### config.mk
export PLATFORM = asap7
export DESIGN_NAME = fridge_status_reader
export DESIGN_NICKNAME = d
export VERILOG_FILES = /design/src/rtl/fridge_pkg.sv /design/src/rtl/fridge_scan_timer.sv /design/src/rtl/fridge_status_reader.sv
export SDC_FILE = /design/constraint.sdc
export NUM_CORES = 1
export LEC_CHECK = 0
export ABC_AREA = 0
export BUFFER_PORTS_ARGS = -buffer_cell BUFx4_ASAP7_75t_R
export CAP_MARGIN = 0
export CORE_ASPECT_RATIO = 0.7
export CORE_UTILIZATION = 58
export CORNER = TC
export DETAILED_ROUTE_END_ITERATION = 8
export GPL_TIMING_DRIVEN = 0
export PLACE_DENSITY = 0.85
export SYNTH_ARGS = -nofsm -noshare
export SYNTH_HDL_FRONTEND = slang
export SYNTH_SLANG_ARGS = --single-unit
### constraint.sdc
# times in ps, capacitances in fF
create_clock -name clk -period 298 [get_ports clk]
set_input_delay 14.9 -clock clk [delete_from_list [all_inputs] [get_ports clk]]
set_output_delay 14.9 -clock clk [all_outputs]
set_load 0.5 [all_outputs]
### src/rtl/fridge_pkg.sv
// -----------------------------------------------------------------------------
// fridge_pkg
// Shared definitions for the fridge status read path: field tags carried in
// bits 7:5 of each frame byte, the default frame header, frame lengths with
// and without the trailing checksum byte, the reader state type and a helper
// that assembles one frame byte from a settings snapshot.
// Optional feature macro used by the reader: FRIDGE_STATUS_CHECKSUM_EN.
// -----------------------------------------------------------------------------
package fridge_pkg;

  localparam logic [2:0] TAG_FGT = 3'b000;
  localparam logic [2:0] TAG_FRT = 3'b001;
  localparam logic [2:0] TAG_FGC = 3'b010;
  localparam logic [2:0] TAG_FRC = 3'b011;
  localparam logic [2:0] TAG_ICE = 3'b100;

  localparam logic [7:0] DEFAULT_HEADER = 8'hA5;

  localparam int FRAME_LEN_BASE = 6;
  localparam int FRAME_LEN_CSUM = 7;

  typedef enum logic {
    IDLE,
    SEND
  } state_t;

  // Byte 6 is the XOR of bytes 0..5; it is only reachable when the reader is
  // built with the checksum byte enabled.
  function automatic logic [7:0] frame_byte(
    input logic [2:0] idx,
    input logic [7:0] header,
    input logic [4:0] fgt,
    input logic [4:0] frt,
    input logic [4:0] fgc,
    input logic [4:0] frc,
    input logic       ice
  );
    logic [7:0] b;
    case (idx)
      3'd0:    b = header;
      3'd1:    b = {TAG_FGT, fgt};
      3'd2:    b = {TAG_FRT, frt};
      3'd3:    b = {TAG_FGC, fgc};
      3'd4:    b = {TAG_FRC, frc};
      3'd5:    b = {TAG_ICE, 4'b0000, ice};
      3'd6:    b = header ^ {TAG_FGT, fgt} ^ {TAG_FRT, frt} ^ {TAG_FGC, fgc}
                 ^ {TAG_FRC, frc} ^ {TAG_ICE, 4'b0000, ice};
      default: b = 8'h00;
    endcase
    return b;
  endfunction

endpackage

### src/rtl/fridge_scan_timer.sv
// -----------------------------------------------------------------------------
// fridge_scan_timer
// Free-running scan counter that asks the reader for a periodic frame.
// Counts 0..SCAN_PERIOD-1 while enabled and raises tick for one cycle on the
// last count (the wrap cycle). Held at 0 while disabled. SCAN_PERIOD = 0
// removes the counter and tick stays low.
// Ports:
//   clk   in   clock, rising edge
//   rst   in   synchronous active-high reset
//   en    in   count enable (reader power)
//   tick  out  one-cycle scan request
// -----------------------------------------------------------------------------
module fridge_scan_timer #(
  parameter int SCAN_PERIOD = 1000
) (
  input  logic clk,
  input  logic rst,
  input  logic en,
  output logic tick
);

  generate
    if (SCAN_PERIOD == 0) begin : g_no_scan
      logic unused_inputs;
      assign unused_inputs = ^{clk, rst, en};
      assign tick = 1'b0;
    end else begin : g_scan
      localparam int CW = (SCAN_PERIOD > 1) ? $clog2(SCAN_PERIOD) : 1;
      localparam logic [CW-1:0] LAST_CNT = CW'(SCAN_PERIOD - 1);

      logic [CW-1:0] cnt;

      // Tick is decoded from the count so the reader sees it on the same
      // cycle the counter wraps.
      assign tick = en && (cnt == LAST_CNT);

      // Counter restarts from zero whenever power drops so the first scan
      // after power-up is a full period away.
      always_ff @(posedge clk) begin
        if (rst) begin
          cnt <= '0;
        end else if (!en) begin
          cnt <= '0;
        end else if (cnt == LAST_CNT) begin
          cnt <= '0;
        end else begin
          cnt <= cnt + 1'b1;
        end
      end
    end
  endgenerate

endmodule

### src/rtl/fridge_status_reader.sv
// -----------------------------------------------------------------------------
// fridge_status_reader
// Snapshots the stored fridge/freezer settings and streams them as a fixed
// byte frame over valid/ready. A frame starts on rd_req, on a scan tick or on
// a request that arrived while the previous frame was still streaming.
// Build option: define FRIDGE_STATUS_CHECKSUM_EN to append an XOR checksum
// byte (7-byte frame); otherwise the frame is 6 bytes.
// Ports:
//   clk        in   clock, rising edge
//   rst        in   synchronous active-high reset
//   i          in   power; low aborts any frame and holds the block idle
//   rd_req     in   single-cycle frame request
//   fgt/frt    in   fridge / freezer temperature settings (5 bit)
//   fgc/frc    in   fridge / freezer capacity settings (5 bit)
//   ice        in   ice-maker state
//   out_data   out  frame byte
//   out_valid  out  out_data valid
//   out_ready  in   downstream accepts the byte
//   out_last   out  current byte ends the frame
//   busy       out  frame in progress
// -----------------------------------------------------------------------------
module fridge_status_reader
  import fridge_pkg::*;
#(
  parameter int         SCAN_PERIOD = 1000,
  parameter logic [7:0] HEADER      = DEFAULT_HEADER
) (
  input  logic       clk,
  input  logic       rst,
  input  logic       i,
  input  logic       rd_req,
  input  logic [4:0] fgt,
  input  logic [4:0] frt,
  input  logic [4:0] fgc,
  input  logic [4:0] frc,
  input  logic       ice,
  output logic [7:0] out_data,
  output logic       out_valid,
  input  logic       out_ready,
  output logic       out_last,
  output logic       busy
);

`ifdef FRIDGE_STATUS_CHECKSUM_EN
  localparam logic [2:0] LAST_IDX = 3'(FRAME_LEN_CSUM - 1);
`else
  localparam logic [2:0] LAST_IDX = 3'(FRAME_LEN_BASE - 1);
`endif

  logic       scan_tick;
  state_t     state;
  logic [2:0] idx;
  logic       pending;
  logic [4:0] snap_fgt;
  logic [4:0] snap_frt;
  logic [4:0] snap_fgc;
  logic [4:0] snap_frc;
  logic       snap_ice;

  logic       new_req;
  logic       accept;
  logic [2:0] next_idx;
  logic [7:0] next_byte;

  fridge_scan_timer #(
    .SCAN_PERIOD(SCAN_PERIOD)
  ) u_scan_timer (
    .clk (clk),
    .rst (rst),
    .en  (i),
    .tick(scan_tick)
  );

  // A simultaneous rd_req and scan tick collapse into one request.
  assign new_req   = rd_req | scan_tick;
  assign accept    = out_valid & out_ready;
  assign next_idx  = idx + 3'd1;
  assign next_byte = frame_byte(next_idx, HEADER, snap_fgt, snap_frt,
                                snap_fgc, snap_frc, snap_ice);

  // Frame sequencer. Outputs are registered: the next byte is loaded into
  // out_data on the edge that accepts the current one, so out_data stays
  // put while the downstream stalls. Losing power drops straight to IDLE
  // without ever presenting out_last.
  always_ff @(posedge clk) begin
    if (rst) begin
      state     <= IDLE;
      idx       <= '0;
      pending   <= 1'b0;
      snap_fgt  <= '0;
      snap_frt  <= '0;
      snap_fgc  <= '0;
      snap_frc  <= '0;
      snap_ice  <= 1'b0;
      out_data  <= '0;
      out_valid <= 1'b0;
      out_last  <= 1'b0;
      busy      <= 1'b0;
    end else if (!i) begin
      state     <= IDLE;
      idx       <= '0;
      pending   <= 1'b0;
      out_data  <= '0;
      out_valid <= 1'b0;
      out_last  <= 1'b0;
      busy      <= 1'b0;
    end else begin
      case (state)
        IDLE: begin
          if (new_req || pending) begin
            snap_fgt  <= fgt;
            snap_frt  <= frt;
            snap_fgc  <= fgc;
            snap_frc  <= frc;
            snap_ice  <= ice;
            idx       <= '0;
            pending   <= 1'b0;
            state     <= SEND;
            out_data  <= HEADER;
            out_valid <= 1'b1;
            out_last  <= 1'b0;
            busy      <= 1'b1;
          end
        end
        SEND: begin
          // Pending is one deep; a request on the final accept still
          // lands here and produces the follow-up frame.
          if (new_req) begin
            pending <= 1'b1;
          end
          if (accept) begin
            if (idx == LAST_IDX) begin
              state     <= IDLE;
              idx       <= '0;
              out_data  <= '0;
              out_valid <= 1'b0;
              out_last  <= 1'b0;
              busy      <= 1'b0;
            end else begin
              idx      <= next_idx;
              out_data <= next_byte;
              out_last <= (next_idx == LAST_IDX);
            end
          end
        end
        default: begin
          state <= IDLE;
        end
      endcase
    end
  end

endmodule

# Yosys cells after proc, flatten, opt, wreduce, memory -nomap -nowiden
# Index checks and enable logic that the tools add are counted.
# W data, S select, Z words.
[totals]
mem_bits_rw = 0
word_cells = 67
out_inout_bits = 11
inputBits = 26
memories = 0
latch_bits = 0
ff_bits = 46
mem_bits_ro = 0
[op_classes]
n_lt_le_gt_ge = 0
n_shift = 0
multipliers = 0
n_addsub = 2
n_reduce_logical = 9
bitwise_logic = 9
div_mod_pow = 0
eq_ne = 12
muxes = 23
[ops]
columns = ["operator", "count"]
rows = [
  ["$pmux W8 S7", 1],
  ["$mux W8", 3],
  ["$pmux W8 S2", 1],
  ["$xor A8 B7 Y8", 2],
  ["$eq A3 B3 Y1 const B", 4],
  ["$add A10 B1 Y10 const B", 1],
  ["$eq A10 B10 Y1 const B", 1],
  ["$mux W1", 10],
  ["$mux W3", 3],
  ["$pmux W1 S2", 4],
  ["$xor A8 B6 Y8", 1],
  ["$xor A8 B8 Y8", 1],
  ["$eq A3 B2 Y1 const B", 2],
  ["$ne A2 B1 Y1 const B", 3],
  ["$pmux W3 S2", 1],
  ["$reduce_and A3 Y1", 2],
  ["$not A2 Y4", 1],
  ["$reduce_and A2 Y1", 2],
  ["$add A3 B1 Y3 const B", 1],
  ["$eq A3 B1 Y1 const B", 1],
  ["$logic_not A3 Y1", 1],
  ["$reduce_or A3 Y1", 1],
  ["$ne A2 B2 Y1 const B", 1],
  ["$not A1 Y1", 2],
  ["5 further kinds", 5],
]

# Logic depth before layout (Yosys ltp)
# Gate-level depths: netlist of run 1.
[logic_depth]
word_depth = 9
ltp_mapped = 6
depth_no_buf = 4

# Modules after synthesis
# Synthesis of run 1 repeated with hierarchy kept, for this count alone.
[hier_totals]
hier_cells = 236
area_unflattened_um2 = 31.974
[modules_own_cells]
columns = ["mod", "area_each_um2", "cells_each", "seq_area_each_um2", "instances"]
rows = [
  ["fridge_status_reader", 25.471, 188, 10.498, 1],
  ["fridge_scan_timer", 6.503, 48, 2.916, 1],
]

# Least setup slack after synthesis of run 1
# No wires, ideal clock.
[synth_timing]
kind = "register to register"
startpoint = "reg u_scan_timer.g_scan.cnt[0]"
endpoint = "reg snap_fgc[4]"
setup_slack_ps = 32.1
period_less_slack_ps = 265.9
t_arrival_ps = 245.8
n_path_buf = 2
required_time_ps = 277.9
stages_incl_launch_ff = 7
setup_ps = 20.1
cell_sequence = "DFFHQNx1 OR3x2 OR4x1 BUFx6f AOI21x1 BUFx6f OA211x2"
[synth_between]
elab_chain_len = 5
[synth_rtl]
columns = ["element", "line", "text"]
rows = [
  ["from (decl)", "fridge_scan_timer.sv:31", "logic [CW-1:0] cnt;"],
  ["from (signal assigned)", "fridge_scan_timer.sv:47", "cnt <= cnt + 1'b1;"],
  ["$eq A10 B10 Y1", "fridge_scan_timer.sv:35", "assign tick = en && (cnt == LAST_CNT);"],
  ["$logic_and A1 B1 Y1", "fridge_scan_timer.sv:35", ""],
  ["$or A1 B1 Y1", "fridge_status_reader.sv:75", "assign new_req = rd_req | scan_tick;"],
  ["$logic_or A1 B1 Y1", "fridge_status_reader.sv:110", "if (new_req || pending) begin"],
  ["$reduce_and A3 Y1 (no source line)", "n/a", ""],
  ["to (signal assigned)", "fridge_status_reader.sv:113", "snap_fgc <= fgc;"],
  ["to (decl)", "fridge_status_reader.sv:56", "logic [4:0] snap_fgc;"],
]
# Every way passes these cells.
# A chain may end at the register's enable or synchronous reset.

# Final worst setup path of run 1
[layout_timing]
startpoint = "reg u_scan_timer.g_scan.cnt[0]"
endpoint = "reg snap_fgt[0]"
[layout_between]
elab_chain_len = 5
[layout_rtl]
columns = ["element", "line", "text"]
rows = [
  ["$eq A10 B10 Y1", "fridge_scan_timer.sv:35", ""],
  ["$logic_and A1 B1 Y1", "fridge_scan_timer.sv:35", ""],
  ["$or A1 B1 Y1", "fridge_status_reader.sv:75", ""],
  ["$logic_or A1 B1 Y1", "fridge_status_reader.sv:110", ""],
  ["$reduce_and A3 Y1 (no source line)", "n/a", ""],
  ["to (signal assigned)", "fridge_status_reader.sv:111", "snap_fgt <= fgt;"],
  ["to (decl)", "fridge_status_reader.sv:54", "logic [4:0] snap_fgt;"],
]
# Every way passes these cells.

==> metrics, run 1 <==
status completed; vias in the first global route 2,276; Yosys top cell area share 37.22%; Flop pwr share 57.1%; Max-slew headroom 78.46%; placed cell count 341; clk buf depth 2; endpoints failing setup 0; Worst EP arrival 332 ps; Fillers 305; CP required 342 ps; Sw Ratio 24.04%; CTS tree built; pin count of the biggest net entering global routing 14; Slew Viols, Final 0; YS warnings 1; syn avg cell area 0.1402 um2; Worst path depth 6; Hold WC Path Type input pin to flip-flop; crit share post-route 96.34%; GP Congestion 0.5421; peak supply drop 2.750 mV; Resized cells post-CTS 0; Combinational Power Share 14.8%; Layout area overhead 16.59%; nets 328; die height 8.595 um; CP most frequent cell BUFx6f; library cells used by synthesis 31; post-synthesis register bit count 46; antenna cells 0; grt ovf 0; I/O Pins 37; Async SR Flop Fraction 0%; Static Leak 39.44 nW; clock network power share 28.2%; slowest cell on the critical path DFFHQNx1; fraction of layout cells with a size suffix above 1 49.17%; Seq/Total Area, Yosys 37.22%; Layout Cells excl Fill 351; hold path cells 3; Remaining DRCs 0; Worst path max stage delay 76 ps; Routed Antenna Nets 0; Worst R2R Path Depth 6; wirelength, routed 603 um; Mapped Nets 283; wire per inst 1.718 um; port bufs 36; initial core utilization 59.54%; cell area after synthesis 36.04 um2; CP Max Fanout 10; power density over the cells 8142 nW/um2; first-pass GRT wire length 989 um; Final Hold Fails 0; final critical-path required period 287.1 ps; Core Region 60.54 um2; row count 24; CP startpoint kind flip-flop; largest area contributor in the synthesized netlist DFFHQNx1; Max Cap Viol 0; Chip Width 11.42 um; top cells by area, synth DFFHQNx1, AO211x2, OA211x2; Worst Setup End Kind flip-flop; Gate Count Post-Synth 257; dpl hpwl 471.7 um; Setup TNS 0 ps; Max Freq 3.483 GHz; DIE AREA 98.16 um2; critical path cell sequence OR3x2 > OR4x1 > BUFx6f > AOI21x1 > BUFx6f > OA211x2; Tot GR Track Use 7.625%; worst-skew pair later-pin latency 56 ps; CTS Root Cell BUFx2; H-tree levels 2; Clock transition at path regs 40 ps; ys flop type DFFHQNx1; crit path kind flip-flop to flip-flop; Hold WS 11.38 ps; CTS Buf Count 5; TritonRoute pass-1 iters 3; WP buf/inv 2; via-per-instance ratio 6.932; Worst Skew 5.775 ps; Post CTS Setup Buffer Count 0; RSZ-0062 raised after global routing no; clk sink count 46; internal cell power 259.8 uW; DRT iter0 DRCs 30; actual slew at the worst max-slew pin 68.94 ps; sw power 82.26 uW; via count 2,433; family with the most delay on the worst path simple AND/OR/NAND/NOR gates
==> synth_stat cells (3+ instances only) <==
library cell / count
AO21x1: 6
BUFx2: 12
OA21x2: 8
AND4x1: 11
INVx1: 39
BUFx6f: 3
NAND2x1: 17
OR4x1: 3
AO211x2: 21
OR3x1: 6
OR2x2: 4
AND3x1: 14
AND2x2: 10
DFFHQNx1: 46
OA211x2: 32
==> metrics by stage <==
stage | util (%) | setup slack, ps | instance area, um2 | power, mW
after CTS | 69.41 | 13.48 | 42.02 | 0.3432
after global routing | 69.41 | 4.361 | 42.02 | 0.3508
after detailed placement | 67.92 | 17.29 | 41.12 | 0.2535
final | 69.41 | 10.90 | 42.02 | 0.3421
after global placement | 67.92 | 20.40 | 41.12 | 0.2529
after floorplan | - | 32.09 | 36.04 | 0.2373
==> layer usage <==
layer	share of wire, %	GRT usage, %	wire length (um)
M7	0	0	0
M2	45	19.32	270
M4	9.1	2.773	55
M3	42	12.80	255
M6	0	0	0
M5	3.6	2.405	22
==> state kept, by name, indices dropped and copies added, names as in the netlist, 3 cells and up <==
register / cells
idx: 3
snap_fgt: 5
snap_frt: 5
out_data: 8
snap_frc: 5
u_scan_timer.g_scan.cnt: 10
snap_fgc: 5
==> final cells by class <==
type | instances | area (um2) | share of cell area (%)
multi-input combinational | 151 | 18.68 | 44.45
sequential | 46 | 13.41 | 31.92
timing repair buffer | 38 | 3.820 | 9.091
buffer | 21 | 2.245 | 5.344
inverter | 39 | 1.706 | 4.060
tap | 48 | 1.400 | 3.331
clock buffer | 8 | 0.7582 | 1.804
==> worst paths after layout <==
check | startpoint | end | slack [ps]
worst min register to register | out_data[5] | out_data[5] | 58
worst max-delay path | u_scan_timer.g_scan.cnt[0] | snap_fgt[0] | 11
worst max register to register | u_scan_timer.g_scan.cnt[0] | snap_fgt[0] | 11
worst min-delay path | frt[1] | snap_frt[1] | 11
==> what timing repair did <==
action,CTS,global route
endpoints found under the hold margin,2,0
hold buffers,2,0
endpoints found under the setup margin,0,0
==> worst min-delay path: stages <==
cell and delay (ps):
BUFx4 22, AO211x2 19, OA211x2 31
==> kinds of logic after synthesis <==
logic type	after synthesis	synth area share, %
XOR/XNOR	2	0.8900
AO/OA/AOI/OAI	79	33.05
flip-flops	46	37.22
AND/OR/NAND/NOR	70	17.88
buffers and inverters	60	10.96
==> power by group through the flow <==
stage	Clock [mW]	Sequential [mW]	Combinational, mW
after floorplan	0	0.203	0.0347
after global routing	0.102	0.196	0.0528
final	0.0964	0.195	0.0505
after detailed placement	0	0.203	0.0500
after CTS	0.0974	0.195	0.0506
after global placement	0	0.203	0.0495
==> cell usage in the layout (no fill, tap or decap), drive strengths merged <==
cell type / synthesis / final
OR3: 7 / 7
OR2: 4 / 4
AOI21: 2 / 2
AO31: 1 / 1
AO211: 21 / 21
AND2: 10 / 10
AOI221: 2 / 2
NAND2: 17 / 17
OAI21: 2 / 2
AO21: 6 / 6
OA211: 32 / 32
AND4: 11 / 11
AO32: 1 / 1
XOR2: 2 / 2
NOR2: 1 / 1
DFFHQN: 46 / 46
OA21: 8 / 8
BUF: 21 / 67
OR5: 3 / 3
AOI211: 2 / 2
AND3: 14 / 14
OR4: 3 / 3
INV: 39 / 39
OA31: 1 / 1
OA22: 1 / 1
Power figures use the tool's default switching activity.
==> run 2: changes to the inputs <==
Settings changed: CORE_ASPECT_RATIO 0.7 to 1.2, RECOVER_POWER set to 100.
==> run 2 against run 1 <==
  * Sequential power is essentially flat
  * Count of clock-buffer cells in the layout down 2
  * Flip-flop and latch count stayed put
  * Final cell count increased by 4.0%
  * Worst setup slack improved by 2.5 ps
  * Die area down 0.37%
  * Clock power decreased by 12%
  * Non-clock buffer count did not move
  * Core utilization up 1.5 points
  * Global-route usage up 0.085 points
  * Final area up 0.66%
  * Largest cell class unchanged
  * Largest power group unchanged
==> metrics, run 2 (synthesis gave the netlist of run 1 again) <==
status completed; grt ovf 0 (unchanged); CP required 342 ps (about the same); Core Region 59.66 um2 (-1.4%); Top reg by flops u_scan_timer.g_scan.cnt; Resized cells post-CTS 0 (unchanged); commonest non-fill, non-tap cell in the layout DFFHQNx1; hold buffer count at cts 2 (unchanged); Worst Setup Slack, final 13.39 ps (+2.496 ps); fraction of layout cells with a size suffix above 1 49.17% (unchanged); row count 31 (+29%); Static Leak 39.21 nW (-0.56%); peak supply drop 2.392 mV (-13%); CTS Root Cell BUFx2; Place WS 18.72 ps (+1.433 ps); power density over the cells 7816 nW/um2 (-4.0%); Clock transition at path regs 43 ps (+3 ps); antenna cells 0 (unchanged); CTS Buf Count 5 (unchanged); max reg flops 10 (unchanged); wire per inst 1.641 um (-4.5%); clk sink count 46 (unchanged); Hold WS 10.49 ps (-0.8919 ps); worst-skew pair later-pin latency 56 ps (about the same); die height 10.64 um (+24%); Fillers 291 (-4.6%); via-per-instance ratio 6.507 (-6.1%); Hold WC Path Type input pin to flip-flop; dpl hpwl 471.6 um (about the same); Worst Skew 5.786 ps (+0.01084 ps); initial core utilization 60.41% (+0.87 points); commonest cells after routing, fill and taps aside DFFHQNx1, INVx1, BUFx4, OA211x2, AO211x2; Worst Setup End Kind flip-flop; H-tree levels 2 (unchanged); Worst EP arrival 328 ps (-3 ps); Regs by FF count u_scan_timer.g_scan.cnt (10), out_data (8); GP Congestion 0.5320 (-1.9%); crit path kind flip-flop to flip-flop; Chip Width 9.196 um (-19%); Routed Antenna Nets 0 (unchanged); DRT iter0 DRCs 39 (+30%); Layout area overhead 17.35%; CP Max Fanout 10 (unchanged); first-pass GRT wire length 972 um (-1.7%); hold path cells 3 (unchanged); TritonRoute pass-1 iters 4 (+1); endpoints failing setup 0 (unchanged); Max Freq 3.514 GHz (+0.88%); CTS tree built; R2R Path Start u_scan_timer.g_scan.cnt[0]; crit share post-route 95.51% (-0.84 points); pin count of the biggest net entering global routing 15 (+1); DIE AREA 97.80 um2 (-0.37%); Hold Startpoint frt[2]; vias in the first global route 2,317 (+1.8%); clk buf depth 2 (unchanged); Post CTS Setup Buffer Count 0 (unchanged); Setup TNS 0 ps (unchanged); CP startpoint kind flip-flop; RSZ-0062 raised after global routing no; I/O Pins 37 (unchanged); Slew Viols, Final 0 (unchanged); Worst R2R End snap_frt[1]; via count 2,375 (-2.4%); reg2reg setup slack 13 ps (+2 ps); Max-slew headroom 80.06% (+1.6 points); wirelength, routed 599 um (-0.66%); Worst Hold Path EP snap_frt[2]; port bufs 36 (unchanged); Remaining DRCs 0 (unchanged); Final Hold Fails 0 (unchanged); final critical-path required period 284.6 ps (-2.496 ps); nets 328 (unchanged); Max Cap Viol 0 (unchanged); Worst R2R Path Depth 6 (unchanged); Tot GR Track Use 7.710% (+0.085 points); actual slew at the worst max-slew pin 63.82 ps (-5.122 ps)
-- run 2: worst max-delay path: stages, from the launching register on --
cell and delay [ps]:
DFFHQNx1 76, OR3x2 50, OR4x1 42, BUFx6f 25, AOI21x1 23, BUFx6f 27, OA211x2 27
-- run 2: worst max-delay path by stage --
stage                                    start     endpoint  slack [ps]  depth (start not counted)
CTS                 u_scan_timer.g_scan.cnt[0]  snap_frt[1]          12                          6
global placement    u_scan_timer.g_scan.cnt[0]  snap_frt[2]          20                          6
floorplan           u_scan_timer.g_scan.cnt[0]  snap_fgc[4]          32                          6
detailed placement  u_scan_timer.g_scan.cnt[0]  snap_fgt[2]          19                          6
finish              u_scan_timer.g_scan.cnt[0]  snap_frt[1]          13                          6
global route        u_scan_timer.g_scan.cnt[0]  snap_fgc[4]           5                          6
-- run 2: final cells by class --
cell class | instances | area, um2 | share of cell area (%)
Sequential cell | 46 | 13.41 | 31.71
Multi-Input combinational cell | 151 | 18.68 | 44.16
Clock inverter | 2 | 0.1458 | 0.3447
Timing Repair Buffer | 38 | 3.820 | 9.031
Clock buffer | 6 | 0.4811 | 1.138
Inverter | 39 | 1.706 | 4.033
Tap cell | 62 | 1.808 | 4.274
Buffer | 21 | 2.245 | 5.309
-- run 2: power by group --
group,internal (mW),leakage (nW),total [mW],switching (mW)
registers,0.190,10.2,0.195,0.00455
clock network,0.0261,0.631,0.0852,0.0591
logic,0.0291,28.4,0.0506,0.0215
-- run 2: metrics by stage --
stage	area [um2]	cells	power (mW)	utilization [%]
after floorplan	36.04	257	0.2373	-
after global routing	42.30	365	0.3374	70.89
after detailed placement	41.52	355	0.2534	69.60
after CTS	42.30	365	0.3309	70.89
final	42.30	365	0.3306	70.89
after global placement	41.52	355	0.2526	69.60
-- run 2: routing by layer --
layer  share of wire, %  wire, um  vias up  track usage, %
M2                   36       218     1243           15.33
M3                   52       309      106           16.72
M6                    0         0        0               0
M5                  4.3        26        0           2.725
M4                  7.3        44       25           2.622
M1                    -         -     1001               -
M7                    0         0        -               0
==> run 3: changes to the inputs <==
Settings changed: ABC_AREA 0 to not set, BUFFER_PORTS_ARGS -buffer_cell BUFx4_ASAP7_75t_R to not set, CAP_MARGIN 0 to not set, CORE_UTILIZATION 58 to 60, DONT_BUFFER_PORTS set to 1, PLACE_DENSITY 0.85 to 0.82.
==> run 3 against run 2 <==
  * Critical path depth unchanged
  * Sequential share of layout area up 1.4 points
  * Total power rose by 2.5%
  * Final area fell by 4.2%
  * Hold slack lost 6.1 ps
  * Clock skew increased by 0.57 ps
  * Critical endpoint is now snap_fgt[2]
  * Largest cell class unchanged
  * Largest power group unchanged
  * Highest routed layer unchanged
==> metrics, run 3 (synthesis gave the netlist of run 1 again) <==
Worst path max stage delay 75 ps (about the same); die height 10.49 um (-1.4%); critical path cell sequence OR3x2 > OR4x1 > BUFx6f > AOI21x1 > BUFx6f > OA211x2; sw power 84.06 uW (-1.3%); sequential cell area 13.41 um2 (unchanged); Worst R2R Path Depth 6 (unchanged); max reg flops 10 (unchanged); crit path kind flip-flop to flip-flop; first-pass GRT wire length 1.014 mm (+4.3%); clk buf depth 2 (unchanged); Chip Width 9.075 um (-1.3%); row count 31 (unchanged); clk sink count 46 (unchanged); crit share post-route 95.55% (about the same); Max Cap Viol 0 (unchanged); Fillers 306 (+5.2%); CP startpoint kind flip-flop; nets 316 (-3.7%); R2R Path Start u_scan_timer.g_scan.cnt[0]; wire per inst 1.799 um (+9.6%); Final Hold Fails 0 (unchanged); Hold WC Path Type input pin to flip-flop; Regs by FF count u_scan_timer.g_scan.cnt (10), out_data (8); vias in the first global route 2,349 (+1.4%); endpoints failing setup 0 (unchanged); Setup TNS 0 ps (unchanged); Resized cells post-CTS 0 (unchanged); internal cell power 254.6 uW (+3.7%); DRT iter0 DRCs 30 (-23%); CTS Root Cell BUFx2; finished layout cell area 40.50 um2 (-4.2%); antenna cells 0 (unchanged); reg2reg setup slack 13 ps (about the same); placed cell areas 37.85 um2 (-8.8%); Final Power 338.7 uW (+2.5%); Max Freq 3.512 GHz (about the same); Hold WS 4.359 ps (-6.134 ps); Worst Setup Slack, final 13.27 ps (-0.1182 ps); port bufs 0 (-100%); DRT M2 WL 220 um (+0.92%); commonest non-fill, non-tap cell in the layout DFFHQNx1; Layout Cells excl Fill 353 (-3.3%); RSZ-0062 raised after global routing no; pin count of the biggest net entering global routing 14 (-1); Core Region 58.76 um2 (-1.5%); CP Max Fanout 10 (unchanged); fraction of layout cells with a size suffix above 1 47.08% (-2.1 points); actual slew at the worst max-slew pin 68.25 ps (+4.431 ps); Worst Setup End Kind flip-flop; placed cell count 319 (-10%); M3 wire length 341 um (+10%); Sw Ratio 24.82% (-0.93 points); Flop pwr share 57.6% (-1.3 points); wirelength, routed 635 um (+6.0%); Max-slew headroom 78.67% (-1.4 points); via-per-instance ratio 6.878 (+5.7%); status completed; Top reg by flops u_scan_timer.g_scan.cnt; Combinational Power Share 13.3% (-2.0 points); Worst EP arrival 330 ps (about the same); dpl hpwl 461.6 um (-2.1%); peak supply drop 2.270 mV (-5.1%); Final Core Density 68.93% (-2.0 points); CTS Buf Count 5 (unchanged); TritonRoute pass-1 iters 3 (-1); Static Leak 35.90 nW (-8.5%); CP required 343 ps (about the same); I/O Pins 37 (unchanged); commonest cells after routing, fill and taps aside DFFHQNx1, BUFx2, INVx1, OA211x2, AO211x2; Place WS 17.39 ps (-1.330 ps); worst-skew pair later-pin latency 58 ps (+2 ps); Worst Hold Path EP snap_frt[0]; Worst R2R End snap_fgt[2]; via count 2,428 (+2.2%); CP most frequent cell BUFx6f; final critical-path required period 284.7 ps (+0.1182 ps); power density over the cells 8363 nW/um2 (+7.0%); Clock transition at path regs 40 ps (-3 ps); slowest cell on the critical path DFFHQNx1; Slew Viols, Final 0 (unchanged); grt ovf 0 (unchanged); Tot GR Track Use 8.465% (+0.75 points); clock network power share 29.1% (+3.3 points); multi-input logic area 18.68 um2 (unchanged); hold path cells 3 (unchanged); Worst Skew 6.355 ps (+0.5690 ps); initial core utilization 61.34% (+0.93 points); Layout area overhead 12.38%; GP Congestion 0.5237 (-1.6%); Remaining DRCs 0 (unchanged); Hold Startpoint frt[0]; DIE AREA 95.20 um2 (-2.7%); H-tree levels 2 (unchanged); M4 Wirelength 43 um (-2.3%); CTS tree built; Routed Antenna Nets 0 (unchanged)
[run 3: routing by layer]
| metal | share of wire, % | GRT usage [%] |
|---|---|---|
| M4 | 6.8 | 2.463 |
| M6 | 0 | 0 |
| M2 | 35 | 16.16 |
| M7 | 0 | 0 |
| M5 | 4.6 | 2.990 |
| M3 | 54 | 19.14 |
[run 3: worst max-delay path by stage]
stage                                     from           to  depth (start not counted)
floorplan           u_scan_timer.g_scan.cnt[0]  snap_fgc[4]                          6
global placement    u_scan_timer.g_scan.cnt[0]  snap_fgt[0]                          6
detailed placement  u_scan_timer.g_scan.cnt[0]     snap_ice                          6
CTS                 u_scan_timer.g_scan.cnt[0]  snap_frc[2]                          6
global route        u_scan_timer.g_scan.cnt[5]  snap_frt[0]                          6
finish              u_scan_timer.g_scan.cnt[0]  snap_fgt[2]                          6
[run 3: worst max-delay path, delay by kind of cell (launching register included)]
family / cells / cell delay (ps)
compound gates: 2 / 50
buf+inv: 2 / 52
flops: 1 / 75
simple gates: 2 / 92
[run 3: what timing repair did]
item | CTS | global route
setup buffers | 0 | 0
endpoints found under the hold margin | 36 | 0
hold buffers | 26 | 0
[run 3: area by class of cell]
type	count	area share, %
tap	62	4.464
clock buffer	8	1.872
sequential	46	33.12
buffer	21	5.544
timing repair buffer	26	4.680
inverter	39	4.212
multi-input combinational	151	46.11
[run 3: power groups by stage]
stage / clock network [mW] / logic, mW / registers, mW
2_1_floorplan: 0 / 0.0347 / 0.203
3_3_place_gp: 0 / 0.0378 / 0.203
6_report: 0.0987 / 0.0450 / 0.195
5_1_grt: 0.103 / 0.0472 / 0.195
4_1_cts: 0.0990 / 0.0449 / 0.195
3_5_place_dp: 0 / 0.0383 / 0.203
